==> config.mk <==
export PLATFORM = ihp-sg13g2
export DESIGN_NAME = instr_fetch_unit_flat
export DESIGN_NICKNAME = d
export VERILOG_FILES = /design/src/rtl/instr_fetch_unit_if.sv /design/src/rtl/instr_fetch_unit.sv /design/src/flat_wrapper.sv
export SDC_FILE = /design/constraint.sdc
export NUM_CORES = 1
export LEC_CHECK = 0
export ABC_AREA = 0
export BUFFER_PORTS_ARGS = -buffer_cell sg13g2_buf_2
export CORE_MARGIN = 20
export CORE_UTILIZATION = 45
export CTS_CLUSTER_SIZE = 8
export DETAILED_ROUTE_END_ITERATION = 8
export SETUP_SLACK_MARGIN = 0.2
export SLEW_MARGIN = 20
export SYNTH_ARGS = -nofsm -noshare
export SYNTH_HDL_FRONTEND = slang
export SYNTH_SLANG_ARGS = --single-unit
==> constraint.sdc <==
create_clock -name clk -period 1.87 [get_ports clk]
set_input_delay 0.0935 -clock clk [delete_from_list [all_inputs] [get_ports clk]]
set_output_delay 0.0935 -clock clk [all_outputs]
set_load 0.05 [all_outputs]
==> src/rtl/instr_fetch_unit_if.sv <==
// -----------------------------------------------------------------------------
// instr_fetch_unit_if
//
// Purpose: groups the program-byte load handshake and the instruction issue
// bus of instr_fetch_unit into one bundle.
//
// Signals:
//   byte_in     [7:0]   program byte, high byte of an instruction first
//   byte_valid          byte_in carries a byte this cycle
//   byte_ready          fetch unit can take a byte; transfer when both high
//   instruction [15:0]  registered instruction word for the compute unit
//   instr_valid         registered; instruction is a new issue this cycle
//
// Modports:
//   master  - byte source / instruction consumer (testbench, loader)
//   slave   - the fetch unit itself
// -----------------------------------------------------------------------------
interface instr_fetch_unit_if;
    logic [7:0]  byte_in;
    logic        byte_valid;
    logic        byte_ready;
    logic [15:0] instruction;
    logic        instr_valid;

    modport master (
        output byte_in,
        output byte_valid,
        input  byte_ready,
        input  instruction,
        input  instr_valid
    );

    modport slave (
        input  byte_in,
        input  byte_valid,
        output byte_ready,
        output instruction,
        output instr_valid
    );
endinterface

==> src/rtl/instr_fetch_unit.sv <==
// -----------------------------------------------------------------------------
// instr_fetch_unit
//
// Purpose: loads a program of up to 16 sixteen-bit instructions as a byte
// stream (high byte first), then on 'run' issues them one per enabled cycle
// to a downstream compute unit.
//
// Ports:
//   clk        rising-edge clock
//   rst_n      asynchronous active-low reset
//   ena        issue enable while running
//   run        level; starts/sustains issue, low aborts or ends it
//   clear      pulse; empties program memory (ignored while running)
//   bus        instr_fetch_unit_if.slave: byte load handshake + issue bus
//   pc         index of the next entry to issue
//   prog_len   number of loaded instructions, 0..16
//   busy       high in RUN and DONE
//
// Configuration:
//   IFU_LOOP_EN  when defined, issue wraps from the last entry back to entry 0
//                and continues while run stays high (DONE is never entered).
//                When undefined, issuing the last entry moves to DONE.
// -----------------------------------------------------------------------------
module instr_fetch_unit (
    input  logic               clk,
    input  logic               rst_n,
    input  logic               ena,
    input  logic               run,
    input  logic               clear,
    instr_fetch_unit_if.slave  bus,
    output logic [3:0]         pc,
    output logic [4:0]         prog_len,
    output logic               busy
);

    typedef enum logic [1:0] {
        IDLE    = 2'd0,
        LOAD_LO = 2'd1,
        RUN     = 2'd2,
        DONE    = 2'd3
    } state_t;

    state_t      state, state_n;
    logic [3:0]  pc_q, pc_n;
    logic [4:0]  len_q, len_n;
    logic [7:0]  hi_q, hi_n;
    logic [15:0] instr_q, instr_n;
    logic        valid_q, valid_n;

    logic [15:0] mem [16];
    logic        mem_we;
    logic        ready;
    logic        accept;
    logic [3:0]  last_idx;

    // Loading is only possible with room left and no run/clear competing;
    // run therefore has priority over a byte offered in IDLE.
    assign ready  = ((state == IDLE) && !run && !clear && (len_q < 5'd16)) ||
                    ((state == LOAD_LO) && !clear);
    assign accept = bus.byte_valid && ready;

    // Index of the final loaded entry; modulo 16 so a full program (16) gives 15.
    assign last_idx = len_q[3:0] - 4'd1;

    always_comb begin
        // NOTE: every value written here gets a default first, so no path
        // through the case statement can leave it unassigned and infer a latch.
        state_n = state;
        pc_n    = pc_q;
        len_n   = len_q;
        hi_n    = hi_q;
        instr_n = instr_q;
        valid_n = 1'b0;
        mem_we  = 1'b0;

        case (state)
            IDLE: begin
                if (clear) begin
                    len_n = 5'd0;
                    hi_n  = 8'h00;
                end else if (run) begin
                    // An empty program cannot start; stay put until loaded.
                    if (len_q != 5'd0) begin
                        pc_n    = 4'd0;
                        state_n = RUN;
                    end
                end else if (accept) begin
                    hi_n    = bus.byte_in;
                    state_n = LOAD_LO;
                end
            end

            LOAD_LO: begin
                if (clear) begin
                    len_n   = 5'd0;
                    hi_n    = 8'h00;
                    state_n = IDLE;
                end else if (accept) begin
                    mem_we  = !len_q[4];
                    len_n   = len_q[4] ? len_q : len_q + 5'd1;
                    state_n = IDLE;
                end
            end

            RUN: begin
                if (!run) begin
                    // Abort: leave a No-Op on the bus for the compute unit.
                    state_n = IDLE;
                    instr_n = 16'h0000;
                end else if (ena) begin
                    instr_n = mem[pc_q];
                    valid_n = 1'b1;
                    if (pc_q == last_idx) begin
`ifdef IFU_LOOP_EN
                        pc_n = 4'd0;
`else
                        pc_n    = pc_q + 4'd1;
                        state_n = DONE;
`endif
                    end else begin
                        pc_n = pc_q + 4'd1;
                    end
                end
            end

            DONE: begin
                instr_n = 16'h0000;
                if (!run) begin
                    pc_n    = 4'd0;
                    state_n = IDLE;
                end
            end

            default: state_n = IDLE;
        endcase
    end

    always_ff @(posedge clk or negedge rst_n) begin
        // NOTE: sequential state uses non-blocking assignments so every register
        // samples the pre-edge values regardless of statement order.
        if (!rst_n) begin
            state   <= IDLE;
            pc_q    <= 4'd0;
            len_q   <= 5'd0;
            hi_q    <= 8'h00;
            instr_q <= 16'h0000;
            valid_q <= 1'b0;
        end else begin
            state   <= state_n;
            pc_q    <= pc_n;
            len_q   <= len_n;
            hi_q    <= hi_n;
            instr_q <= instr_n;
            valid_q <= valid_n;
        end
    end

    // NOTE: the program memory has no reset; prog_len alone defines which
    // entries are meaningful, so clearing the array would be wasted logic.
    always_ff @(posedge clk) begin
        if (mem_we) begin
            mem[len_q[3:0]] <= {hi_q, bus.byte_in};
        end
    end

    assign bus.byte_ready  = ready;
    assign bus.instruction = instr_q;
    assign bus.instr_valid = valid_q;
    assign pc              = pc_q;
    assign prog_len        = len_q;
    assign busy            = (state == RUN) || (state == DONE);

endmodule

==> src/flat_wrapper.sv <==
// flat-port wrapper written by rule: the top's interface ports become plain ports
module instr_fetch_unit_flat 
  (clk, rst_n, ena, run, clear, pc, prog_len, busy, bus_byte_in, bus_byte_valid, bus_byte_ready, bus_instruction, bus_instr_valid);
  instr_fetch_unit_if bus_i ();
  input  logic clk;
  input  logic rst_n;
  input  logic ena;
  input  logic run;
  input  logic clear;
  output logic [3:0] pc;
  output logic [4:0] prog_len;
  output logic busy;
  input wire logic [$bits(bus_i.byte_in)-1:0] bus_byte_in;
  input wire logic [$bits(bus_i.byte_valid)-1:0] bus_byte_valid;
  output wire logic [$bits(bus_i.byte_ready)-1:0] bus_byte_ready;
  output wire logic [$bits(bus_i.instruction)-1:0] bus_instruction;
  output wire logic [$bits(bus_i.instr_valid)-1:0] bus_instr_valid;
  assign bus_i.byte_in = bus_byte_in;
  assign bus_i.byte_valid = bus_byte_valid;
  assign bus_byte_ready = bus_i.byte_ready;
  assign bus_instruction = bus_i.instruction;
  assign bus_instr_valid = bus_i.instr_valid;
  instr_fetch_unit u_core (.clk(clk), .rst_n(rst_n), .ena(ena), .run(run), .clear(clear), .bus(bus_i), .pc(pc), .prog_len(prog_len), .busy(busy));
endmodule
; ---- Word level (Yosys, flattened, before mapping)
; Memory sizes are Yosys's and may differ from the RTL's.
; Cells that the tools add are included.
[classes]
add_sub_neg = 3
magnitude_cmp = 1
eq_ne = 20
muxes = 39
reduce_logical = 21
[ops]
columns = cell, n
row1 = 16-bit two-way mux, 2
row2 = 8-bit two-way mux, 4
row3 = 16-bit case mux with 2 select lines, 1
row4 = 4-bit two-way mux, 6
row5 = 2-bit two-way mux, 10
row6 = 5-bit two-way mux, 4
row7 = "2-bit inequality test, second input constant", 8
row8 = 8-bit case mux with 2 select lines, 1
row9 = 7-bit AND reduction, 2
row10 = "3-bit by 2-bit inequality test with 1-bit output, second input constant", 4
row11 = "3-bit inequality test, second input constant", 4
row12 = 4-bit case mux with 3 select lines, 1
row13 = 5-bit case mux with 2 select lines, 1
row14 = 1-bit two-way mux, 8
row15 = 2-bit case mux with 4 select lines, 1
row16 = 4-bit AND reduction, 2
row17 = "5-bit by 1-bit adder with 5-bit output, second input constant", 1
row18 = 1-bit logical AND, 5
row19 = "5-bit less-than comparator, second input constant", 1
row20 = 5-bit nonzero test, 1
row21 = "4-bit by 1-bit adder with 4-bit output, second input constant", 1
row22 = "2-bit equality test, second input constant", 2
row23 = 4-bit equality test, 1
row24 = 2-bit nonzero test, 2
row25 = 8 further kinds, 11
[word_totals]
ff_bits = 36
mem_bits_rw = 256
input_bits = 14
output_inout_bits = 28
wordCells = 92
mem_count = 1
[mem_list]
columns = memory, depth, word_bits, rd, rd_clocked_by_memory_dff, wr, line
row1 = u_core.mem, 16, 16, 1, 0, 1, instr_fetch_unit.sv:50  ; logic [15:0] mem [16];

; ---- Logic depth before layout (Yosys ltp)
; Gate-level depths: netlist of run 1.
[depth]
depth_word = 11
ltp_mapped = 9
depth_no_buf = 5

; ---- Least setup slack after synthesis of run 1
; Ideal clock, no wire load.
[synth_path]
kind = register to register
from = reg u_core.pc_q[0], in the netlist u_core.pc[0]
to = reg u_core.instr_q[11], in the netlist u_core.bus.instruction[11]
setup_ns = 0.126
arrival_ns = 1.432
t_required_ns = 1.744
path_slack_ns = 0.312
path_stages_with_launch = 6
path_buffers = 2
synth_period_minus_slack_ns = 1.558
path_cell_list = dfrbpq_1 -> buf_1 -> buf_1 -> mux4_1 -> a22oi_1 -> nand3_1
[synth_via]
elab_chain_len = 4
[synth_lines]
columns = element, line
row1 = start: declaration, instr_fetch_unit.sv:44  ; logic [3:0] pc_q, pc_n;
row2 = start signal: assignment, instr_fetch_unit.sv:150  ; pc_q <= pc_n;
row3 = memory 16 x 16 bit, --
row4 = 16-bit two-way mux, instr_fetch_unit.sv:110  ; end else if (ena) begin
row5 = 16-bit two-way mux, instr_fetch_unit.sv:106  ; if (!run) begin
row6 = 16-bit case mux with 2 select lines, instr_fetch_unit.sv:76  ; case (state)
row7 = end signal: assignment, instr_fetch_unit.sv:153  ; instr_q <= instr_n;
row8 = end: declaration, instr_fetch_unit.sv:47  ; logic [15:0] instr_q, instr_n;
; No other way between the ends. The select of a mux whose other input is x is not followed.
; A chain may end at the register's enable or synchronous reset.

; ---- Worst setup path in the final report of run 1
[layout_path]
from = reg u_core.state[1]
to = mem u_core.mem[15][9]
[layout_via]
elab_chain_len = 11
elab_cells_between_ends = 13
cone_classes = eq/ne: 1 / mux: 5 / reduce/logical: 7
[layout_lines]
columns = element, line
row1 = start: declaration, instr_fetch_unit.sv:43  ; state_t state, state_n;
row2 = start signal: assignment, instr_fetch_unit.sv:149  ; state <= state_n;
row3 = 2-bit zero test, instr_fetch_unit.sv:58  ; assign ready = ((state == IDLE) && !run && !clear && (len_q < 5'd16)) ||
row4 = 1-bit logical AND (3 in series), instr_fetch_unit.sv:58
row5 = 1-bit logical OR, instr_fetch_unit.sv:58
row6 = 1-bit logical AND, instr_fetch_unit.sv:60  ; assign accept = bus.byte_valid && ready;
row7 = 1-bit two-way mux, instr_fetch_unit.sv:98  ; end else if (accept) begin
row8 = 1-bit two-way mux, instr_fetch_unit.sv:94  ; if (clear) begin
row9 = 1-bit two-way mux *, instr_fetch_unit.sv:76
row10 = 1-bit two-way mux *, instr_fetch_unit.sv:161  ; if (mem_we) begin
row11 = 1-bit two-way mux (implied by the code) *, instr_fetch_unit.sv:162  ; mem[len_q[3:0]] <= {hi_q, bus.byte_in};
row12 = end: declaration, instr_fetch_unit.sv:50
; Mark *: on every way between the ends. The rest lies on a longest branch, timed or not.

==> results.ini, run 1 <==
[outcome]
outcome=completed

[clock_network]
cts_buffer_depth=3
clkTransAtPathRegs_ps=30
cts-buffers-inserted=46
cts_sinks=292
clk_latency_ps=310
cts_tree=built
htreeDepth=3
cts-root-buf=buf_8

[power_and_ir_drop]
p_clk_frac=0.326
p_int_mw=13.43
swShare=0.1746
cellPowerDensity_nw_per_um2=561.7
vdd_drop_max_uv=7568
p_sw_mw=2.843
pwr-share-comb=0.114
p_seq_frac=0.561
p_leak_nw=1739

[layout]
drive_gt1_frac=0.1173
final_util=0.5399
diodes=0
n_fill_cell=2728
layout.nets=1316
area_delta_synth_final_pct=18.34
design_area_um2=28980

[sta]
setup_violations=0
finalSetupTns_ps=0
fin_ws_ps=310.8
hold_viol=0
slew_headroom=0.7702
period_needed_ps=1559
holdWs_ps=20.67
fmax_mhz=641.4
fin_skew_ps=12.67
rsz0062_at_grt=false
drv_slew=0
tightest_slew_ps=576.3
period_share=0.8338
fanout_violations=0

[yosys]
avgSynthCellArea_um2=26.45
syn_area_um2=24490
ys_ff_latch=292
synthTopCellsByArea=dfrbpq_1, mux2_1, mux4_1, buf_1, buf_4
synthTopCellsByCount=dfrbpq_1, mux2_1, buf_1
yosysUniqueCellTypes=29
synth.most_common_cell=dfrbpq_1
synth_cells=926
yosysWarnings=1
ys.flop_type=dfrbpq_1
yosys.area.top_type=dfrbpq_1
synth_top_area_share=0.5842
yosysSeqAreaShare=0.5842

[floorplan]
taps=0
initial_core_util=0.4562
rows=61
die_x_um=273.3
io_pins=42
fp.dieArea_um2=74680
die_h_um=273.3
core_region_area_um2=53680

[global_route]
busiest_layer=Metal2
use_metal3=0.1311
grt_use_total=0.07964
antenna_found_initial=0
grt_pass1_vias=8713
use_metal4=0.001217
grt_pass1_wl_um=66950
grt-ovfl-total=0
grt_max_degree=9
metal2_usage=0.1922

[critical_path]
worst_setup_path_end_kind=flop
crit_arrival_ps=1740
crit_fanout=8
critical_path.startpoint_type=flop
required_ps=2050
critPathKind=reg2reg

[detailed_routing]
vias_per_cell=6.019
antenna_left=0
routedWlPerCell_um=34.25
drt_wl_total_um=44660
drt_iter0_drc=287
drc=0
first_pass_iters=4
num_vias=7849

[placed_design]
dp.final_hpwl_um=32870
gp_congestion=0.4681
io_buffers=41
placed_cell_area_um2=26770
pre_cts_ws_ps=40.15

[worst_hold_path]
min_path_type=in2reg

[run]
maxCapViolCount=0

## routing by layer
layer,wire [um],vias up
Metal5,10,-
Metal3,19990,91
Metal1,-,4144
Metal4,800,4
Metal2,23870,3610
## placed cells by master, fill, tap and decap left out
cell type	synthesis	routed
buf_2	9	83
a21oi_1	4	4
nand2b_2	0	1
dfrbpq_1	292	292
nor4_2	4	4
nand4_1	4	4
nor4_1	1	1
buf_8	2	14
inv_4	0	1
buf_16	0	40
nor2b_1	9	9
o21ai_1	13	13
a22oi_1	24	24
buf_4	29	7
and3_1	1	1
nand3_1	25	25
mux2_1	281	281
dlygate4sd3_1	0	5
nor3_2	1	1
inv_1	15	15
mux4_1	62	62
buf_1	64	77
xnor2_1	4	4
nand3b_1	4	4
tiehi	1	256
nand2_1	44	44
nor3_1	5	5
or2_1	4	4
and2_1	1	1
a221oi_1	3	3
nor2_2	2	2
nor2_1	12	12
nand2b_1	6	5
## final cells by class
class / count / area (um^2) / area share
clock inverter: 1 / 10.89 / 0.0003756
inverter: 15 / 81.65 / 0.002817
sequential: 292 / 14300 / 0.4936
tie: 256 / 1858 / 0.06411
multi-input combinational: 514 / 9087 / 0.3135
timing repair buffer: 177 / 1613 / 0.05566
clock buffer: 49 / 2027 / 0.06993
## cells by family after synthesis
family	after synthesis	share of synthesized area
multiplexers	343	0.3047
XOR/XNOR	4	0.002371
AND/OR/NAND/NOR	123	0.04505
other	1	0.0002964
flip-flops	292	0.5842
AO/OA/AOI/OAI	44	0.01871
buffers and inverters	119	0.04475
## sequential cells by signal, summed over array words and instances, names as in the netlist
signal	count
u_core.hi_q	8
u_core.pc	4
u_core.prog_len	5
u_core.bus.instruction	16
u_core.mem	256
u_core.bus.instr_valid	1
u_core.state	2
## power groups by stage
stage               Clock, mW  Sequential [mW]  Combinational (mW)
floorplan                   0             9.27                1.29
global placement            0             9.20                1.85
detailed placement          0             9.21                1.85
CTS                      5.33             9.13                1.87
global route             5.54             9.16                1.99
finish                   5.30             9.12                1.85
## final timing paths
path | from | to | slack, ps | cells past startpoint
worst max-delay path | u_core.state[1]$_DFFE_PN0P_ | u_core.mem[15][9]$_DFFE_PP_ | 310 | 7
worst min-delay path | bus_byte_in[4] | u_core.mem[5][4]$_DFFE_PP_ | 20 | 2
worst max register to register | u_core.state[1]$_DFFE_PN0P_ | u_core.mem[15][9]$_DFFE_PP_ | 310 | 7
worst min register to register | u_core.bus.instruction[14]$_DFFE_PN0P_ | u_core.bus.instruction[14]$_DFFE_PN0P_ | 300 | 2
max in group asynchronous | rst_n | u_core.bus.instruction[8]$_DFFE_PN0P_ | 890 | 4
min in group asynchronous | rst_n | u_core.prog_len[4]$_DFFE_PN0P_ | 360 | 2
## metrics by stage
stage	power, mW	cells
floorplan	10.56	1181
global placement	11.05	1244
detailed placement	11.06	1244
CTS	16.33	1302
global route	16.69	1304
finish	16.28	1304
## repair_timing
action / CTS / global route
endpoints found under the setup margin: 108 / 225
hold buffers: 5 / 0
gates resized for setup: 4 / 20
setup buffers: 3 / 2
hold endpoints to repair: 11 / 0
pin swaps: 1 / 1
## critical path, stage by stage, from the launching register on
cell and delay, ps:
dfrbpq_1 210, nand3b_1 190, nand2b_2 200, buf_1 100
nor3_2 160, nand3_1 200, buf_2 210, mux2_1 160
(Power assumes the default switching activity.)
==> run 2, diff against run 1 <==
==> constraint.sdc (replaced) <==
create_clock -name clk -period 1.6 [get_ports clk]
set_input_delay 0.08 -clock clk [delete_from_list [all_inputs] [get_ports clk]]
set_output_delay 0.08 -clock clk [all_outputs]
set_load 0.05 [all_outputs]
==> run 2 against run 1 <==
  * Non-clock buffer count grew 64
  * Core utilization is 2.6 points higher
  * Critical path depth is 8 higher
  * Critical path type unchanged
  * Largest power group unchanged
  * Highest routed layer is now Metal4
==> results.ini, run 2 (synthesized netlist as in run 1, its figures left out) <==
[outcome]
outcome=completed

[sta]
fin_skew_ps=9.381
period_share=0.9471
fmax_mhz=659.9
rsz0062_at_grt=true
fanout_violations=0
tightest_slew_ps=326.6
drv_slew=0
slew_headroom=0.8698
period_needed_ps=1515
hold_viol=0
fin_ws_ps=84.60
setup_violations=0
finalSetupTns_ps=0

[detailed_routing]
drc=0
routedWlPerCell_um=34.23
wl_metal2_um=25040
drt_iter0_drc=347
antenna_left=0
vias_per_cell=6.054
wl_metal3_um=20830
drt_wl_total_um=46830
dr_wl_metal4_um=957
first_pass_iters=4
topRoutingLayerUsed=Metal4
num_vias=8282

[placed_design]
gp_congestion=0.4609
post-place-cells=1262
io_buffers=41
dp.final_hpwl_um=33770
pre_cts_ws_ps=-71.03

[critical_path]
crit_start=u_core.state[1]$_DFFE_PN0P_
critPathKind=reg2reg
worst_setup_path_end_kind=flop
required_ps=1780
timing.rr.start=u_core.state[1]$_DFFE_PN0P_
critical_path.startpoint_type=flop
crit_arrival_ps=1700
crit_fanout=3

[floorplan]
taps=0
die_h_um=273.3
io_pins=42
fp.dieArea_um2=74680
initial_core_util=0.4562
die_x_um=273.3
core_region_area_um2=53680
rows=61

[clock_network]
htreeDepth=3
cts-buffers-inserted=46
clk_latency_ps=310
clkTransAtPathRegs_ps=30
cts_tree=built
cts_sinks=292
cts-root-buf=buf_8
cts_buffer_depth=3

[global_route]
grt-ovfl-total=0
grt_use_total=0.08143
grt_pass1_wl_um=68140
antenna_found_initial=0
grt_max_degree=9
grt_pass1_vias=8799

[power_and_ir_drop]
p_leak_nw=1696
vdd_drop_max_uv=9949
cellPowerDensity_nw_per_um2=633.1

[layout]
multiInputGateArea_um2=9165
drive_gt1_frac=0.1513
layout_common_cells=dfrbpq_1, mux2_1, tiehi, buf_1, buf_2
largest_reg_flops=256
layout_commonest_cell=dfrbpq_1
area_delta_synth_final_pct=23.96
n_fill_cell=2592
finalNonFillerCells=1368
diodes=0
layout.nets=1380
register_area_um2=14310

[worst_hold_path]
min-delay-start=bus_byte_in[5]
min_path_type=in2reg

[run]
maxCapViolCount=0

-- run 2: cell count changes in the layout (fill, tap and decap cells not counted), moves of 7 or more --
cell     change
buf_1       +29
buf_16       +7
buf_2       -17
buf_4       +15
buf_8       +29
nand2_1      -9
nand2_2      +9
-- run 2: layout make-up --
type                       count  share of cell area
tie                          256             0.06120
inverter                      15            0.002690
clock inverter                 1           0.0003586
sequential                   292              0.4714
clock buffer                  49             0.06676
multi-input combinational    514              0.3019
timing repair buffer         241             0.09569
-- run 2: worst paths after layout --
path	slack, ps	depth (start not counted)	end
setup / recovery	80	15	u_core.prog_len[1]$_DFFE_PN0P_
max in group asynchronous	900	3	u_core.bus.instruction[9]$_DFFE_PN0P_
hold reg to reg	310	1	u_core.mem[0][6]$_DFFE_PP_
min in group asynchronous	380	2	u_core.state[1]$_DFFE_PN0P_
setup reg to reg	80	15	u_core.prog_len[1]$_DFFE_PN0P_
hold / removal	40	2	u_core.mem[9][5]$_DFFE_PP_
-- run 2: worst max-delay path, cell delays in order (launching register included) --
cell,delay [ps]
dfrbpq_2,180
nand3b_1,140
buf_1,100
buf_1,70
buf_1,70
buf_1,70
buf_1,60
buf_1,70
buf_1,70
buf_1,60
buf_2,80
buf_8,80
nor3_2,60
nor2_1,50
o21ai_1,140
nand2b_1,80
-- run 2: metal layers --
metal,track usage,vias up
Metal5,0,-
Metal4,0.001101,0
Metal3,0.1333,146
Metal2,0.1976,3847
Metal1,-,4289
-- run 2: metrics by stage --
step / hold slack [ps] / utilization / power (mW) / instance area (um^2)
floorplan: 177.0 / - / 12.34 / 26370
CTS: 4.859 / 0.5500 / 19.17 / 29520
global placement: 288.3 / 0.5038 / 12.94 / 27040
finish: 35.13 / 0.5655 / 19.22 / 30360
global route: 2.104 / 0.5655 / 19.70 / 30360
detailed placement: 300.4 / 0.5038 / 12.96 / 27040
-- run 2: power breakdown --
part / internal [mW] / switching [mW]
sequential: 10.5 / 0.199
clock: 4.04 / 2.14
combinational: 1.30 / 1.07
total: 15.8 / 3.41
-- run 2: repair_timing --
item                                   CTS  global route
resized for setup                       28            95
gates cloned                             0             0
endpoints found under the hold margin   13             0
setup buffers                           26            24
hold buffers                             6             0
setup endpoints to repair              245           270
pin swaps                                4            14
==> run 3, diff against run 2 <==
--- a/config.mk
+++ b/config.mk
@@ -7,10 +7,14 @@
 export LEC_CHECK = 0
 export ABC_AREA = 0
 export BUFFER_PORTS_ARGS = -buffer_cell sg13g2_buf_2
+export CELL_PAD_IN_SITES_DETAIL_PLACEMENT = 1
+export CELL_PAD_IN_SITES_GLOBAL_PLACEMENT = 1
 export CORE_MARGIN = 20
 export CORE_UTILIZATION = 45
 export CTS_CLUSTER_SIZE = 8
 export DETAILED_ROUTE_END_ITERATION = 8
+export HOLD_SLACK_MARGIN = 0.15
+export PLACE_DENSITY_LB_ADDON = 0.1
 export SETUP_SLACK_MARGIN = 0.2
 export SLEW_MARGIN = 20
 export SYNTH_ARGS = -nofsm -noshare
==> run 3 against run 2 <==
  * Hold slack gained 140 ps
  * Non-clock buffer count shrank 28
  * Highest routed layer unchanged
  * Critical path type unchanged
  * Maximum frequency grew 8.5%
  * Routed wire length grew 0.39%
==> results.ini, run 3 (synthesized netlist as in run 1, its figures left out) <==
[sta]
slew_headroom=0.8789
fin_skew_ps=7.158
setup_violations=0
hold_viol=0
rsz0062_at_grt=true
drv_slew=0
period_share=0.8727
tightest_slew_ps=303.8
period_needed_ps=1396
fin_ws_ps=203.7
finalSetupTns_ps=0
fmax_mhz=716.2
fanout_violations=0

[floorplan]
taps=0
core_region_area_um2=53680
fp.dieArea_um2=74680
io_pins=42
die_h_um=273.3
initial_core_util=0.4562
die_x_um=273.3
rows=61

[critical_path]
worst_setup_path_end_kind=flop
crit_fanout=8
critical_path.startpoint_type=flop
critPathKind=reg2reg
required_ps=1790
crit_arrival_ps=1590

[global_route]
grt_use_total=0.08318
grt_pass1_vias=8892
grt-ovfl-total=0
grt_pass1_wl_um=69810
grt_max_degree=9
antenna_found_initial=0

[detailed_routing]
num_vias=7795
drc=0
drt_iter0_drc=283
vias_per_cell=5.817
routedWlPerCell_um=35.08
first_pass_iters=4
wl_metal2_um=24970
antenna_left=0
wl_metal3_um=21840
drt_wl_total_um=47010
topRoutingLayerUsed=Metal4
dr_wl_metal4_um=202

[clock_network]
cts-root-buf=buf_8
cts_sinks=292
clk_latency_ps=310
clkTransAtPathRegs_ps=30
cts_buffer_depth=3
htreeDepth=3
cts-buffers-inserted=46
cts_tree=built

[placed_design]
dp.final_hpwl_um=34150
gp_congestion=0.4708
io_buffers=41
pre_cts_ws_ps=20.83

[power_and_ir_drop]
vdd_drop_max_uv=6810
p_leak_nw=1594
cellPowerDensity_nw_per_um2=638.4
total_power_mw=19.06

[run]
maxCapViolCount=0

[layout]
layout_common_cells=dfrbpq_1, mux2_1, tiehi, buf_1, buf_2
layout.nets=1352
largest_reg_flops=256
area_delta_synth_final_pct=21.92
layout_commonest_cell=dfrbpq_1
diodes=0
drive_gt1_frac=0.1403
final_util=0.5562

[outcome]
outcome=completed

[worst_hold_path]
min_path_type=in2reg

==> run 3: cell types whose count changed in the layout (fill, tap and decap cells not counted), sizes merged <==
cell and delta:
buf -35, dlygate4sd3 +7
==> run 3: layout make-up <==
type | count | area (um^2)
clock buffers | 49 | 2027
clock inverters | 1 | 10.89
flip-flops and latches | 292 | 14310
multi-input cells | 514 | 9117
repair buffers | 213 | 2449
fillers | 3047 | 23820
inverters | 15 | 81.65
tie cells | 256 | 1858
==> run 3: power by group <==
part / switching (mW) / total, mW / internal [mW]
sequential: 0.180 / 10.7 / 10.5
combinational: 0.993 / 2.21 / 1.21
clock: 2.16 / 6.20 / 4.04
==> run 3: path summary, 6_finish.rpt <==
path,start,to,slack [ps],cells past startpoint
setup / recovery,u_core.state[1]$_DFFE_PN0P_,u_core.mem[12][8]$_DFFE_PP_,200,9
hold / removal,bus_byte_valid,u_core.state[0]$_DFFE_PN0P_,180,5
setup reg to reg,u_core.state[1]$_DFFE_PN0P_,u_core.mem[12][8]$_DFFE_PP_,200,9
hold reg to reg,u_core.bus.instruction[2]$_DFFE_PN0P_,u_core.bus.instruction[2]$_DFFE_PN0P_,300,2
max in group asynchronous,rst_n,u_core.bus.instruction[2]$_DFFE_PN0P_,790,3
min in group asynchronous,rst_n,u_core.bus.instr_valid$_DFF_PN0_,430,2
==> run 3: through the flow <==
| step | hold slack [ps] | cells | instance area [um^2] |
|---|---|---|---|
| 2_1_floorplan | 177.0 | 1181 | 26370 |
| 3_3_place_gp | 293.6 | 1257 | 27070 |
| 3_5_place_dp | 296.7 | 1257 | 27070 |
| 4_1_cts | 152.7 | 1330 | 29540 |
| 5_1_grt | 191.3 | 1340 | 29860 |
| 6_report | 179.3 | 1340 | 29860 |
==> run 3: critical path: stages (launching register included) <==
cell and delay, ps:
dfrbpq_2 180, nand3b_1 120, nand2b_1 110, buf_4 90, nor4_2 120, buf_2 140
nand3_1 150, buf_2 140, buf_16 90, mux2_1 130
==> run 3: layer usage <==
layer	up-vias	global-route usage
Metal5	-	0
Metal2	3543	0.1959
Metal4	0	0
Metal1	4220	-
Metal3	32	0.1419
==> run 3: what timing repair did <==
action	CTS	global route
endpoints found under the setup margin	241	246
resized for setup	28	31
setup buffers	10	10
hold buffers	13	0
endpoints found under the hold margin	60	0
pin swaps	4	9
